## src/rtl/dap_shift_pkg.sv

```systemverilog
// dap_shift_pkg: shared types, widths and length decode for the DAP bit shifter
package dap_shift_pkg;
  localparam int DATA_W = 32;
  localparam int LEN_W  = 5;
  localparam int CNT_W  = 6;
  typedef enum logic [1:0] {IDLE, ARM, SHIFT, RESP} state_e;
  function automatic logic [CNT_W-1:0] len_decode(input logic [LEN_W-1:0] l);
    return (l == '0) ? CNT_W'(DATA_W) : CNT_W'(l);
  endfunction
endpackage

```

## src/rtl/dap_shift_align.sv

```systemverilog
// dap_shift_align: right-justifies a MSB-entered capture word to its bit count
module dap_shift_align #(
  parameter int W = 32
) (
  input  logic [W-1:0] rx,
  input  logic [5:0]   len,
  output logic [W-1:0] data
);
  logic [5:0] sh;
  assign sh   = 6'(W) - len;
  assign data = rx >> sh;
endmodule

```

## src/rtl/dap_bit_shifter.sv

```systemverilog
// dap_bit_shifter: serial engine driving one DAP pin per set pulse and capturing per sample pulse
module dap_bit_shifter #(
  parameter int DATA_W = 32,
  parameter int LEN_W  = 5
) (
  input  logic              clk,
  input  logic              resetn,
  input  logic              set_pulse,
  input  logic              sample_pulse,
  input  logic              abort,
  input  logic              cmd_valid,
  output logic              cmd_ready,
  input  logic [LEN_W-1:0]  cmd_len,
  input  logic              cmd_dir,
  input  logic [DATA_W-1:0] cmd_data,
  output logic              rsp_valid,
  input  logic              rsp_ready,
  output logic [DATA_W-1:0] rsp_data,
  output logic              io_out,
  output logic              io_oe,
  input  logic              io_in,
  output logic              clk_gate,
  output logic              busy
);
  import dap_shift_pkg::*;
  localparam int IW = $clog2(DATA_W);
  state_e state_q, state_d;
  logic [CNT_W-1:0] len_q, len_d, nset_q, nset_d, nsamp_q, nsamp_d, samp_inc;
  logic dir_q, dir_d, io_out_q, io_out_d, io_oe_q, io_oe_d, gate_q, gate_d;
  logic [DATA_W-1:0] tx_q, tx_d, rx_q, rx_d, rsp_q, rsp_d, rx_shift, aligned;
  assign rx_shift = DATA_W'({io_in, rx_q} >> 1);
  assign samp_inc = nsamp_q + 1'b1;
  dap_shift_align #(.W(DATA_W)) u_align (.rx(rx_shift), .len(len_q), .data(aligned));
  always_comb begin
    state_d  = state_q;
    len_d    = len_q;
    dir_d    = dir_q;
    tx_d     = tx_q;
    rx_d     = rx_q;
    nset_d   = nset_q;
    nsamp_d  = nsamp_q;
    rsp_d    = rsp_q;
    io_out_d = io_out_q;
    io_oe_d  = io_oe_q;
    gate_d   = gate_q;
    if (abort) begin
      state_d = IDLE;
      io_oe_d = 1'b0;
      gate_d  = 1'b0;
    end else begin
      case (state_q)
        IDLE: if (cmd_valid) begin
          len_d   = len_decode(cmd_len);
          dir_d   = cmd_dir;
          tx_d    = cmd_data;
          rx_d    = '0;
          nset_d  = '0;
          nsamp_d = '0;
          state_d = ARM;
        end
        ARM: if (set_pulse) begin
          io_out_d = tx_q[0];
          io_oe_d  = dir_q;
          gate_d   = 1'b1;
          nset_d   = CNT_W'(1);
          state_d  = SHIFT;
        end
        SHIFT: begin
          if (set_pulse && nset_q < len_q) begin
            io_out_d = tx_q[nset_q[IW-1:0]];
            nset_d   = nset_q + 1'b1;
          end
          if (sample_pulse) begin
            rx_d    = rx_shift;
            nsamp_d = samp_inc;
            if (samp_inc == len_q) begin
              rsp_d   = aligned;
              gate_d  = 1'b0;
              io_oe_d = 1'b0;
              state_d = RESP;
            end
          end
        end
        RESP: if (rsp_ready) state_d = IDLE;
      endcase
    end
  end
  always_ff @(posedge clk or negedge resetn) begin
    if (!resetn) begin
      state_q  <= IDLE;
      len_q    <= '0;
      dir_q    <= 1'b0;
      tx_q     <= '0;
      rx_q     <= '0;
      nset_q   <= '0;
      nsamp_q  <= '0;
      rsp_q    <= '0;
      io_out_q <= 1'b0;
      io_oe_q  <= 1'b0;
      gate_q   <= 1'b0;
    end else begin
      state_q  <= state_d;
      len_q    <= len_d;
      dir_q    <= dir_d;
      tx_q     <= tx_d;
      rx_q     <= rx_d;
      nset_q   <= nset_d;
      nsamp_q  <= nsamp_d;
      rsp_q    <= rsp_d;
      io_out_q <= io_out_d;
      io_oe_q  <= io_oe_d;
      gate_q   <= gate_d;
    end
  end
  // abort blocks the handshake so a cancelled cycle never looks accepted
  assign cmd_ready = (state_q == IDLE) && !abort;
  assign rsp_valid = state_q == RESP;
  assign busy      = state_q != IDLE;
  assign rsp_data  = rsp_q;
  assign io_out    = io_out_q;
  assign io_oe     = io_oe_q;
  assign clk_gate  = gate_q;
endmodule

```

## config.mk

```make
export PLATFORM = ihp-sg13g2
export DESIGN_NAME = dap_bit_shifter
export DESIGN_NICKNAME = d
export VERILOG_FILES = /design/src/rtl/dap_shift_pkg.sv /design/src/rtl/dap_shift_align.sv /design/src/rtl/dap_bit_shifter.sv
export SDC_FILE = /design/constraint.sdc
export NUM_CORES = 1
export LEC_CHECK = 0
export BUFFER_PORTS_ARGS = -buffer_cell sg13g2_buf_2
export CORE_MARGIN = 25
export CORE_UTILIZATION = 50
export DETAILED_ROUTE_END_ITERATION = 7
export PLACE_DENSITY_LB_ADDON = 0.15
export REMOVE_ABC_BUFFERS = 1
export SLEW_MARGIN = 10
export SYNTH_ARGS = -nofsm -noshare
export SYNTH_HDL_FRONTEND = slang
export SYNTH_SLANG_ARGS = --single-unit
```

## constraint.sdc

```tcl
create_clock -name clk -period 4.1 [get_ports clk]
set_clock_uncertainty 0.05 [all_clocks]
set_input_delay 0.205 -clock clk [delete_from_list [all_inputs] [get_ports clk]]
set_output_delay 0.205 -clock clk [all_outputs]
set_load 0.03 [all_outputs]
```

## ihp-sg13g2_excerpts/config.mk

```make
# From ihp-sg13g2/config.mk (excerpt)
# The design's config.mk overrides what is set with ?=.
export DONT_USE_CELLS += \
sg13g2_lgcp_1 \
sg13g2_sighold \
sg13g2_slgcp_1 \
sg13g2_dfrbp_2
export CORE_MARGIN ?= 17.5
export PLACE_DENSITY ?= 0.65
export MIN_ROUTING_LAYER    ?= Metal2
export MAX_ROUTING_LAYER    ?= Metal5
```

## ihp-sg13g2_excerpts/tech.lef

```lef
# From ihp-sg13g2/lef/sg13g2_tech.lef (excerpt)
LAYER Metal1
  TYPE ROUTING ;
  DIRECTION HORIZONTAL ;
  PITCH 0.42 ;
  WIDTH 0.16 ;
END Metal1
LAYER Metal2
  TYPE ROUTING ;
  DIRECTION VERTICAL ;
  PITCH 0.48 ;
  WIDTH 0.20 ;
END Metal2
LAYER Metal3
  TYPE ROUTING ;
  DIRECTION HORIZONTAL ;
  PITCH 0.42 ;
  WIDTH 0.20 ;
END Metal3
LAYER Metal4
  TYPE ROUTING ;
  DIRECTION VERTICAL ;
  PITCH 0.48 ;
  WIDTH 0.20 ;
END Metal4
LAYER Metal5
  TYPE ROUTING ;
  DIRECTION HORIZONTAL ;
  PITCH 0.42 ;
  WIDTH 0.20 ;
END Metal5
# From ihp-sg13g2/lef/sg13g2_stdcell.lef (excerpt)
SITE CoreSite
  CLASS CORE ;
  SIZE 0.48 BY 3.78 ;
END CoreSite
```

## ihp-sg13g2_excerpts/setRC.tcl

```tcl
# From ihp-sg13g2/setRC.tcl (excerpt)
# Resistance in kohm and capacitance in pF, per um of wire. Final timing uses extracted values instead.
set_layer_rc -layer Metal2 -resistance 2.53519E-03 -capacitance 1.69121E-04
set_layer_rc -layer Metal3 -resistance 1.54329E-03 -capacitance 1.82832E-04
set_layer_rc -layer Metal4 -resistance 6.31424E-04 -capacitance 1.66454E-04
set_layer_rc -layer Metal5 -resistance 6.84051E-04 -capacitance 8.57431E-05
set_wire_rc -signal -resistance 2.07259E-03 -capacitance 1.73072E-04
set_wire_rc -clock -resistance 2.48603E-03 -capacitance 1.44812E-04
```

## ihp-sg13g2_excerpts/cells.lib

```liberty
/* Excerpt of the cell library that the flow read, with its values unchanged. Cells: for some kinds
   of gate, the type with the most total area after synthesis (run 1). It also covers part of the
   worst setup path after synthesis (run 1). Delay tables are given for some arcs of that path, cut
   to the rows and columns near its slews and loads. Where several tables fit an arc's edges, the
   slowest sets its delay; tables that set no delay on this path are left out. The other tables are
   samples, cut to their first index points. Everything else is left out. */
/* ihp-sg13g2/lib/sg13g2_stdcell_typ_1p20V_25C.lib */
library (sg13g2_stdcell_typ_1p20V_25C) {
  delay_model : table_lookup;
  capacitive_load_unit (1,pf);
  leakage_power_unit : "1pW";
  time_unit : "1ns";
  voltage_unit : "1V";
  nom_temperature : 25;
  nom_voltage : 1.2;
  operating_conditions (sg13g2_stdcell_typ_1p20V_25C) {
    process : 1;
    temperature : 25;
    voltage : 1.2;
  }
  lu_table_template (TIMING_DELAY_7x7ds1) {
    variable_1 : input_net_transition;
    variable_2 : total_output_net_capacitance;
  }
  power_lut_template (passive_POWER_7x1ds1) {
    variable_1 : input_transition_time;
  }
  cell (sg13g2_a21o_1) {
    area : 12.7008;
    pin (X) {
      direction : "output";
      function : "((A1*A2)+B1)";
      timing () {
        related_pin : "B1";
        timing_sense : positive_unate;
        timing_type : combinational;
        when : "(A1 * !A2)";
        cell_rise (TIMING_DELAY_7x7ds1) {
          index_1 ("0.0186, 0.0966");
          index_2 ("0.001, 0.0234");
          values ( \
            "0.0528939, 0.119182", \
            "0.0869486, 0.154797" \
          );
        }
      }
    }
    pin (A1) {
      direction : "input";
      capacitance : 0.00271758;
      rise_capacitance : 0.00270998;
      fall_capacitance : 0.00272519;
    }
    pin (A2) {
      direction : "input";
      capacitance : 0.00280734;
      rise_capacitance : 0.00285139;
      fall_capacitance : 0.00276328;
    }
    pin (B1) {
      direction : "input";
      capacitance : 0.00263163;
      rise_capacitance : 0.00269596;
      fall_capacitance : 0.00256731;
    }
  }
  cell (sg13g2_a22oi_1) {
    area : 10.8486;
    cell_leakage_power : 138.865;
    pin (Y) {
      direction : "output";
      function : "!((A1*A2)+(B1*B2))";
    }
    pin (A1) {
      direction : "input";
      capacitance : 0.00310361;
      rise_capacitance : 0.00308057;
      fall_capacitance : 0.00312665;
    }
    pin (A2) {
      direction : "input";
      capacitance : 0.00309569;
      rise_capacitance : 0.00314706;
      fall_capacitance : 0.00304433;
    }
    pin (B1) {
      direction : "input";
      capacitance : 0.00303787;
      rise_capacitance : 0.00317505;
      fall_capacitance : 0.0029007;
    }
    pin (B2) {
      direction : "input";
      capacitance : 0.00301539;
      rise_capacitance : 0.00307879;
      fall_capacitance : 0.002952;
    }
  }
  cell (sg13g2_buf_2) {
    area : 9.072;
    pin (X) {
      direction : "output";
      function : "A";
      timing () {
        related_pin : "A";
        timing_sense : positive_unate;
        timing_type : combinational;
        cell_fall (TIMING_DELAY_7x7ds1) {
          index_1 ("0.0186, 0.0966");
          index_2 ("0.001, 0.0468, 0.078");
          values ( \
            "0.0610477, 0.122568, 0.157706", \
            "0.0973287, 0.160149, 0.195372" \
          );
        }
      }
    }
    pin (A) {
      direction : "input";
      capacitance : 0.00261926;
      rise_capacitance : 0.002663;
      fall_capacitance : 0.00257552;
    }
  }
  cell (sg13g2_buf_8) {
    area : 23.5872;
    cell_leakage_power : 692.69;
    pin (X) {
      direction : "output";
      function : "A";
    }
    pin (A) {
      direction : "input";
      capacitance : 0.00856578;
      rise_capacitance : 0.00870885;
      fall_capacitance : 0.00842272;
    }
  }
  cell (sg13g2_dfrbpq_1) {
    area : 48.9888;
    cell_leakage_power : 510.516;
    pin (Q) {
      direction : "output";
      function : "IQ";
    }
    pin (CLK) {
      direction : "input";
      capacitance : 0.00276968;
      rise_capacitance : 0.00296935;
      fall_capacitance : 0.00253673;
      internal_power () {
        rise_power (passive_POWER_7x1ds1) {
          index_1 ("0.0186, 0.0966, 0.174");
          values ( \
            "0.0110468, 0.0106605, 0.0106869" \
          );
        }
      }
    }
    pin (D) {
      direction : "input";
      capacitance : 0.00141962;
      rise_capacitance : 0.00140953;
      fall_capacitance : 0.00142972;
    }
    pin (RESET_B) {
      direction : "input";
      capacitance : 0.00508666;
      rise_capacitance : 0.00509659;
      fall_capacitance : 0.00507838;
    }
    ff (IQ,IQN) {
      clear : "RESET_B'";
      clocked_on : "CLK";
      next_state : "D";
    }
  }
  cell (sg13g2_mux4_1) {
    area : 38.1024;
    cell_leakage_power : 464.975;
    pin (X) {
      direction : "output";
      function : "(A0*(!S0*!S1))+(A1*(S0*!S1))+(A2*(!S0*S1))+(A3*(S0*S1))";
    }
    pin (A0) {
      direction : "input";
      capacitance : 0.0027824;
      rise_capacitance : 0.00282588;
      fall_capacitance : 0.00273892;
    }
    pin (A1) {
      direction : "input";
      capacitance : 0.00275974;
      rise_capacitance : 0.00280055;
      fall_capacitance : 0.00271894;
    }
    pin (A2) {
      direction : "input";
      capacitance : 0.00278105;
      rise_capacitance : 0.0028228;
      fall_capacitance : 0.0027393;
    }
    pin (A3) {
      direction : "input";
      capacitance : 0.00284281;
      rise_capacitance : 0.00288339;
      fall_capacitance : 0.00280222;
    }
    pin (S0) {
      direction : "input";
      capacitance : 0.00824878;
      rise_capacitance : 0.00983066;
      fall_capacitance : 0.0066669;
    }
    pin (S1) {
      direction : "input";
      capacitance : 0.00501805;
      rise_capacitance : 0.0050733;
      fall_capacitance : 0.0049628;
    }
  }
  cell (sg13g2_nand2_1) {
    area : 7.2576;
    pin (Y) {
      direction : "output";
      function : "!(A*B)";
      timing () {
        related_pin : "B";
        timing_sense : negative_unate;
        timing_type : combinational;
        cell_fall (TIMING_DELAY_7x7ds1) {
          index_1 ("0.3294, 0.6408, 1.263");
          index_2 ("0.001, 0.0234, 0.039");
          values ( \
            "0.0923331, 0.247586, 0.323694", \
            "0.116725, 0.327295, 0.421046", \
            "0.151386, 0.445147, 0.56843" \
          );
        }
      }
    }
    pin (A) {
      direction : "input";
      capacitance : 0.00288593;
      rise_capacitance : 0.00292764;
      fall_capacitance : 0.00284422;
    }
    pin (B) {
      direction : "input";
      capacitance : 0.00297812;
      rise_capacitance : 0.00309603;
      fall_capacitance : 0.0028602;
    }
  }
  cell (sg13g2_nor2_1) {
    area : 7.2576;
    pin (Y) {
      direction : "output";
      function : "!(A+B)";
      timing () {
        related_pin : "B";
        timing_sense : negative_unate;
        timing_type : combinational;
        cell_rise (TIMING_DELAY_7x7ds1) {
          index_1 ("0.0186, 0.0966, 0.174, 0.3294");
          index_2 ("0.0234, 0.039, 0.0648");
          values ( \
            "0.167884, 0.257977, 0.406183", \
            "0.203188, 0.293381, 0.442158", \
            "0.236449, 0.327929, 0.476635", \
            "0.294866, 0.395804, 0.54924" \
          );
        }
      }
    }
    pin (A) {
      direction : "input";
      capacitance : 0.00304068;
      rise_capacitance : 0.00301218;
      fall_capacitance : 0.00306918;
    }
    pin (B) {
      direction : "input";
      capacitance : 0.00291906;
      rise_capacitance : 0.00299277;
      fall_capacitance : 0.00284534;
    }
  }
  cell (sg13g2_o21ai_1) {
    area : 9.072;
    cell_leakage_power : 126.64;
    pin (Y) {
      direction : "output";
      function : "!((A1+A2)*B1)";
    }
    pin (A1) {
      direction : "input";
      capacitance : 0.00337155;
      rise_capacitance : 0.00346418;
      fall_capacitance : 0.00327892;
    }
    pin (A2) {
      direction : "input";
      capacitance : 0.0033406;
      rise_capacitance : 0.00352754;
      fall_capacitance : 0.00315366;
    }
    pin (B1) {
      direction : "input";
      capacitance : 0.00320963;
      rise_capacitance : 0.00329962;
      fall_capacitance : 0.00311964;
    }
  }
  cell (sg13g2_or2_1) {
    area : 9.072;
    pin (X) {
      direction : "output";
      function : "(A+B)";
      timing () {
        related_pin : "B";
        timing_sense : positive_unate;
        timing_type : combinational;
        cell_fall (TIMING_DELAY_7x7ds1) {
          index_1 ("0.0186, 0.0966, 0.174");
          index_2 ("0.001, 0.0234, 0.039");
          values ( \
            "0.0860163, 0.150795, 0.186651", \
            "0.117977, 0.183621, 0.219802", \
            "0.140645, 0.207804, 0.244218" \
          );
        }
      }
    }
    pin (A) {
      direction : "input";
      capacitance : 0.00246875;
      rise_capacitance : 0.0024593;
      fall_capacitance : 0.00247819;
    }
    pin (B) {
      direction : "input";
      capacitance : 0.00229712;
      rise_capacitance : 0.00234896;
      fall_capacitance : 0.00224527;
    }
  }
}
```

# == Use of the excerpt's cells after synthesis (run 1) ==
# synth_cell_usage
lib_cell,n,total_area_um2
dfrbpq_1,119,5829.7
mux4_1,45,1714.6
a22oi_1,52,564.1
buf_8,20,471.7
o21ai_1,48,435.5
nand2_1,54,391.9
buf_2,18,163.3
a21o_1,10,127.0
nor2_1,17,123.4
or2_1,1,9.1
other types (26),317,3715.9
total,701,13546.2

# == Worst setup path after synthesis (run 1), arc by arc ==
# OpenSTA, ideal clock, no wires.
# synth_launch
path_type,register to register
launch_clock_arrival_ns,0.0000
# synth_path_arcs
lib_cell,pins,edges,input_transition_ns,load_cap_pF,cell_delay_ns
dfrbpq_1,CLK->Q,rise->fall,0.0000,0.0064,0.1587
buf_4,A->X,fall->fall,0.0301,0.0280,0.0867
or2_1,B->X,fall->fall,0.0363,0.0328,0.1800
nor2_1,B->Y,fall->rise,0.1140,0.0422,0.3199
nand2_1,B->Y,rise->fall,0.3600,0.0026,0.1060
buf_2,A->X,fall->fall,0.0686,0.0131,0.1008
buf_2,A->X,fall->fall,0.0347,0.0481,0.1318
nor3_1,B->Y,fall->rise,0.0839,0.0027,0.1077
a21o_1,B1->X,rise->rise,0.0796,0.0014,0.0808
# synth_capture
arrival_ns,1.2723
t_required_ns,3.9332
path_slack_ns,2.6608

==> results_dict.tcl, run 1 <==
set metrics [dict create \
    peakVddDrop_mv 5.16 \
    netSwitchingFraction_pct 20.1 \
    routed_wl_um 25400 \
    cellInternalPower_mw 3.33 \
    drtIter0Drc 279 \
    wl_metal3_um 11700 \
    nFillCells 1320 \
    antenna_found_initial 0 \
    cp.arrival_ns 2.40 \
    area_growth_pct 17.2 \
    num_rows 43 \
    die_area_um2 46100 \
    drcViolationCount 0 \
    clk_latency_ns 0.37 \
    taps 0 \
    p_switching_mw 0.836 \
    period_share_pct 53.7 \
    first_global_vias 6055 \
    tns_ns 0 \
    rsz0062_at_grt "no" \
    crit_type "flip-flop to flip-flop" \
    tightestPinTransition_ns 0.488 \
    powerDensity_nw_per_um2 263 \
    hold_buffers 40 \
    cts_buffers 49 \
    wl_metal4_um 502 \
    p_clk_share_pct 38.8 \
    place.gp.congestion 0.527 \
    finalHoldViolations 0 \
    drv_fanout 1 \
    setup_violations 0 \
    comb_power_share_pct 18.5 \
    drv_slew 0 \
    ys_types 36 \
    path_clk_slew_ns 0.03 \
    grt_pass1_wl_um 40200 \
    clock-sinks 119 \
    worstSetupEndpointType "flip-flop" \
    crit_family "buffers and inverters" \
    ys_seq_area_share_pct 43.0 \
    grt_max_degree 17 \
    avgViaCountPerCell 6.62 \
    leakage_nw 801 \
    violations "max-fanout violations" \
    place_ws_ns 1.93 \
    coreArea_um2 26700 \
    nets 902 \
    wl_per_cell_um 29.4 \
    cts_setup_buffers 0 \
    cts_tree "built" \
    start_kind "flip-flop" \
    start_util_pct 50.8 \
    die_x_um 215 \
    synth.cell_area_um2 13500 \
    drtPass1Iterations 5 \
    ioPinCount 84 \
    cts_max_level 5 \
    grtUsageTotal_pct 7.45 \
    ys_warn_count 1 \
    critPathRequiredTime_ns 4.30 \
    hpwl_um 19000 \
    worst_hold_path_type "primary input to flip-flop" \
    worst_slack_ns 1.90 \
    status "finished, violations left" \
    cpMostUsedCell "buf_1" \
    layout_min_cycle_time_ns 2.20 \
    max_stage_delay_ns 0.35 \
    cts-root-buf "buf_8" \
    synth_cells 701 \
    seqPwrFrac_pct 42.7 \
    portBuffers 83 \
    slew_headroom_pct 80.6 \
    avgSynthCellArea_um2 19.3 \
    fp.dieH_um 215 \
    clock.fmax_mhz 454 \
    routed.top_layer "Metal4" \
    slowest_stage "mux4_1" \
    drive_gt1_share_pct 17.8 \
    cap_violations 0 \
    vias 5709 \
    detail-route-antenna-nets 0 \
    clockBufferDepth 3 \
    grt-ovfl-total 0 \
    ctsResizeCount 0 \
    metal2Wirelength_um 13200 \
    diodes 0 \
    ys_ff_latch 119 \
    ys.flop_type "dfrbpq_1" \
    path_cells "buf_1 > buf_1 > buf_1 > buf_1 > mux4_1 > mux2_1 > mux2_1 > a22oi_1 > o21ai_1" \
    path_max_fanout 8 \
    crit_buf_inv 4 \
]
## worst register-to-register path, stage by stage (launching register included)
cell and delay [ns]:
dfrbpq_1 0.21, buf_1 0.16, buf_1 0.19, buf_1 0.30, buf_1 0.32, mux4_1 0.35, mux2_1 0.17, mux2_1 0.13
a22oi_1 0.11, o21ai_1 0.08
## cells in the mapped netlist, types with 4 or more instances
| master | instances | area, µm² |
|---|---|---|
| mux2_1 | 79 | 1430 |
| or3_1 | 5 | 63.5 |
| nand4_1 | 4 | 43.5 |
| buf_1 | 47 | 341 |
| dfrbpq_1 | 119 | 5830 |
| a21o_1 | 10 | 127 |
| nor3_1 | 7 | 63.5 |
| buf_4 | 10 | 145 |
| a22oi_1 | 52 | 564 |
| nand3_1 | 20 | 181 |
| mux4_1 | 45 | 1710 |
| a21oi_2 | 6 | 87.1 |
| or4_1 | 4 | 58.1 |
| nand3b_1 | 6 | 76.2 |
| inv_1 | 48 | 261 |
| a221oi_1 | 8 | 116 |
| nor4_1 | 4 | 43.5 |
| nor2b_1 | 8 | 72.6 |
| nand2_2 | 9 | 98.0 |
| nor2_1 | 17 | 123 |
| and2_1 | 13 | 118 |
| buf_2 | 18 | 163 |
| xnor2_1 | 7 | 102 |
| buf_8 | 20 | 472 |
| nand2_1 | 54 | 392 |
| o21ai_1 | 48 | 435 |
| nand2b_1 | 8 | 72.6 |
| a21oi_1 | 13 | 118 |
## metal layers
layer	global-route usage (%)	vias to the layer above
Metal1	-	2953
Metal2	18.3	2673
Metal3	12.1	83
Metal4	0.0193	0
Metal5	0	-
## cell families after synthesis
kind of cell              synth area share [%]
xor gates and xnor gates                 0.964
and+or+nand+nor                           11.2
AOI/OAI and AO/OA                         10.7
muxes                                     23.2
buffers and inverters                     10.9
DFF                                       43.0
## per-stage QoR
stage	instances	power (mW)	hold slack, ns	cell area [µm²]	utilization [%]
2_1_floorplan	604	2.40	0.208	12300	-
3_3_place_gp	764	2.52	0.221	13600	51.2
3_5_place_dp	764	2.53	0.225	13600	51.2
4_1_cts	862	4.18	0.000446	15900	59.4
5_1_grt	863	4.31	0.0204	15900	59.5
6_report	863	4.17	0.0321	15900	59.5
## power by group through the flow
stage	Sequential [mW]	Clock [mW]	Combinational, mW
final	1.78	1.62	0.772
after global routing	1.79	1.70	0.820
after CTS	1.78	1.63	0.769
after detailed placement	1.79	0	0.744
after global placement	1.79	0	0.737
after floorplan	1.84	0	0.569
## path summary, 6_finish.rpt
check	startpoint	to	slack (ns)	cells past startpoint
worst min-delay path	io_in	rx_q[31]	0.03	3
worst max register to register	len_q[0]	rsp_data[9]	1.90	9
worst min register to register	rsp_data[25]	rsp_data[25]	0.23	2
max in group asynchronous	resetn	rsp_data[0]	2.59	6
worst max-delay path	len_q[0]	rsp_data[9]	1.90	9
min in group asynchronous	resetn	tx_q[21]	0.40	2
## cells in the final DEF, fill, tap and decap left out, drive strengths merged
master / count
a21o: 10
a21oi: 19
a221oi: 8
a22oi: 52
and2: 14
and4: 1
buf: 209
dfrbpq: 119
dlygate4sd3: 41
inv: 57
mux2: 79
mux4: 45
nand2: 63
nand2b: 8
nand3: 20
nand3b: 6
nand4: 4
nor2: 19
nor2b: 8
nor3: 9
nor4: 5
o21ai: 48
or2: 1
or3: 5
or4: 4
xnor2: 7
xor2: 2
## registers in the layout, indices dropped and copies added, names as in the netlist
register  cells
rsp_data     32
io_out        1
io_oe         1
clk_gate      1
nset_q        6
tx_q         32
state_q       2
len_q         6
nsamp_q       6
rx_q         31
dir_q         1
## final cells by class
| cell class | count | area, µm² | share of cell area (%) |
|---|---|---|---|
| Timing Repair Buffer | 201 | 1980 | 12.5 |
| Sequential cell | 119 | 5830 | 36.7 |
| Clock inverter | 9 | 49.0 | 0.309 |
| Multi-Input combinational cell | 437 | 6250 | 39.3 |
| Clock buffer | 49 | 1500 | 9.48 |
| Inverter | 48 | 261 | 1.65 |
Note: power is estimated with default switching activity, not from simulation.
==> run 2: changes to the inputs <==
Settings changed: ABC_AREA set to 1.
Clock period 4.1 ns to 1.8 ns, I/O delays scaled along.
==> results_dict.tcl, run 2 <==
set metrics [dict create \
    antenna_found_initial 0 \
    status "finished, violations left" \
    max_stage_delay_ns 0.37 \
    path_clk_slew_ns 0.02 \
    crit_type "flip-flop to flip-flop" \
    synth_cells 944 \
    cp.depth 10 \
    top_usage_layer "Metal2" \
    start_kind "flip-flop" \
    grt-ovfl-total 0 \
    synth.cell_area_um2 13200 \
    grt_use_metal2_pct 21.4 \
    place_ws_ns 0.170 \
    r2r_slack_ns 0.14 \
    ioPinCount 84 \
    hpwl_um 20900 \
    cap_violations 0 \
    drtPass1Iterations 4 \
    ys_seq_area_share_pct 44.1 \
    grt_max_degree 17 \
    place.gp.congestion 0.524 \
    yosysMostFrequentCell "nand2_1" \
    ys_warn_count 1 \
    worst_hold_path_type "primary input to flip-flop" \
    grt_pass1_wl_um 43400 \
    drcViolationCount 0 \
    metal4_usage_pct 0.00972 \
    fin_util_pct 63.6 \
    worst_slack_ns 0.139 \
    taps 0 \
    yosys.area.top_type_share_pct 44.1 \
    period_share_pct 92.3 \
    worstSetupEndpointType "flip-flop" \
    cp-startpoint "state_q[1]" \
    ys_types 30 \
    tns_ns 0 \
    endpoint "clk_gate" \
    cp.arrival_ns 1.86 \
    ys_top_cells_by_area "dfrbpq_1 (44%), nand2_1 (14%), o21ai_1 (10%), mux2_1 (3.8%), nand3_1 (3.8%)" \
    metal3_usage_pct 12.4 \
    first_global_vias 6750 \
    drive_gt1_share_pct 15.0 \
    ys.flop_type "dfrbpq_1" \
    critPathRequiredTime_ns 2.00 \
    drv_slew 0 \
    yosys.area.top_type "dfrbpq_1" \
    detail-route-antenna-nets 0 \
    reg2reg_from "state_q[1]" \
    layout_min_cycle_time_ns 1.66 \
    diodes 0 \
    fp.dieH_um 213 \
    synth_top_cells_by_count "nand2_1 (254), o21ai_1 (152), dfrbpq_1 (119)" \
    slowest_stage "dlygate4sd3_1" \
    area_growth_pct 23.6 \
    cts_buffers 49 \
    cts-root-buf "buf_8" \
    holdPathStages 5 \
    finalHoldViolations 0 \
    start_util_pct 51.5 \
    portBuffers 83 \
    tightestPinTransition_ns 0.339 \
    grtUsageTotal_pct 8.21 \
    clk_latency_ns 0.37 \
    path_cells "inv_1 > nand2_1 > inv_1 > nand2_1 > buf_1 > nor2b_1 > nand3_1 > nand3_1 > nand2_1 > dlygate4sd3_1" \
    vias 6882 \
    coreArea_um2 25700 \
    crit_family "buffers and inverters" \
    drtIter0Drc 442 \
    reg2reg_to "clk_gate" \
    violations "max-fanout violations" \
    nets 1226 \
    clockBufferDepth 3 \
    dpl-instance-area_um2 14000 \
    ys_ff_latch 119 \
    peakVddDrop_mv 13.5 \
    leakage_nw 702 \
    ff2ff_path_depth 10 \
    cpMostUsedCell "nand2_1" \
    setup_violations 0 \
    num_rows 42 \
    drv_fanout 1 \
    final_common_cell "nand2_1" \
    die_area_um2 45200 \
    layout_common_cells "nand2_1 (253), o21ai_1 (152), dfrbpq_1 (117)" \
    cts_tree "built" \
    routed_wl_um 27500 \
    clock.fmax_mhz 602 \
    hold-worst-slack_ns 0.0414 \
    powerDensity_nw_per_um2 736 \
    avgSynthCellArea_um2 14.0 \
    avgViaCountPerCell 5.80 \
    path_max_fanout 8 \
    wl_per_cell_um 23.2 \
    rsz0062_at_grt "no" \
    clock-sinks 119 \
    die_x_um 213 \
    crit_buf_inv 4 \
    final_area_um2 16300 \
    slew_headroom_pct 86.5 \
    cts_max_level 5 \
]
## run 2: cell types whose count changed in the layout (fill, tap and decap cells not counted), sizes merged, moves of 8 or more
| cell | delta |
|---|---|
| nand2 | +201 |
| o21ai | +104 |
| mux2 | -51 |
| nor2 | +49 |
| a22oi | -46 |
| mux4 | -45 |
| buf | +40 |
| nand3 | +35 |
| inv | +31 |
| a21oi | +26 |
| nand2b | +19 |
| and2 | -10 |
| a21o | -9 |
| a221oi | -8 |
## run 2: how the worst min path moves through the flow
stage | to | from | slack (ns)
after floorplan | clk_gate | resetn | 0.14
after detailed placement | tx_q[25] | cmd_data[25] | 0.22
final | nsamp_q[2] | sample_pulse | 0.04
after CTS | nsamp_q[2] | sample_pulse | 0.01
after global routing | nsamp_q[2] | sample_pulse | 0.04
after global placement | tx_q[24] | cmd_data[24] | 0.22
## run 2: per-stage QoR
step	cells	power, mW
4_1_cts	1186	12.0
5_1_grt	1187	12.7
2_1_floorplan	883	6.95
6_report	1187	12.0
3_3_place_gp	1081	8.17
3_5_place_dp	1082	8.22
## run 2: worst min-delay path, cell delays in order
cell,delay [ns]
buf_2,0.07
inv_1,0.03
nor3_1,0.06
inv_2,0.08
o21ai_1,0.08
## run 2: where the power goes
part	total, mW	internal, mW	switching, mW
logic	3.85	1.52	2.33
clock network	3.70	2.64	1.05
registers	4.47	4.26	0.212
total	12.0	8.41	3.60
## run 2: cell families (layout without fill, tap and decap cells)
kind of cell    Yosys count  count (layout)  share of synthesized area (%)
compound gates          204             204                           14.1
xor+xnor                  7               7                          0.769
buf+inv                 140             383                           10.4
flops                   119             119                           44.1
mux                      28              28                           3.84
simple gates            446             446                           26.7
## run 2: routing by layer
layer / routed length [µm] / vias up
Metal5: 7 / -
Metal4: 962 / 4
Metal3: 11600 / 132
Metal2: 15000 / 3093
Metal1: - / 3653
## run 2: timing repair
action                                  in CTS  in global routing
endpoints found under the setup margin       0                  3
setup buffers                                0                  1
gates resized for setup                      0                  4
hold buffers                                46                  0
hold endpoints to repair                    52                  0
## run 2: cell type report
cell class	count	area, µm²
Sequential cell	119	5830
Clock buffer	49	1500
Timing Repair Buffer	246	2460
Clock inverter	9	49.0
Multi-Input combinational cell	685	6010
Fill cell	1321	9350
Inverter	79	472
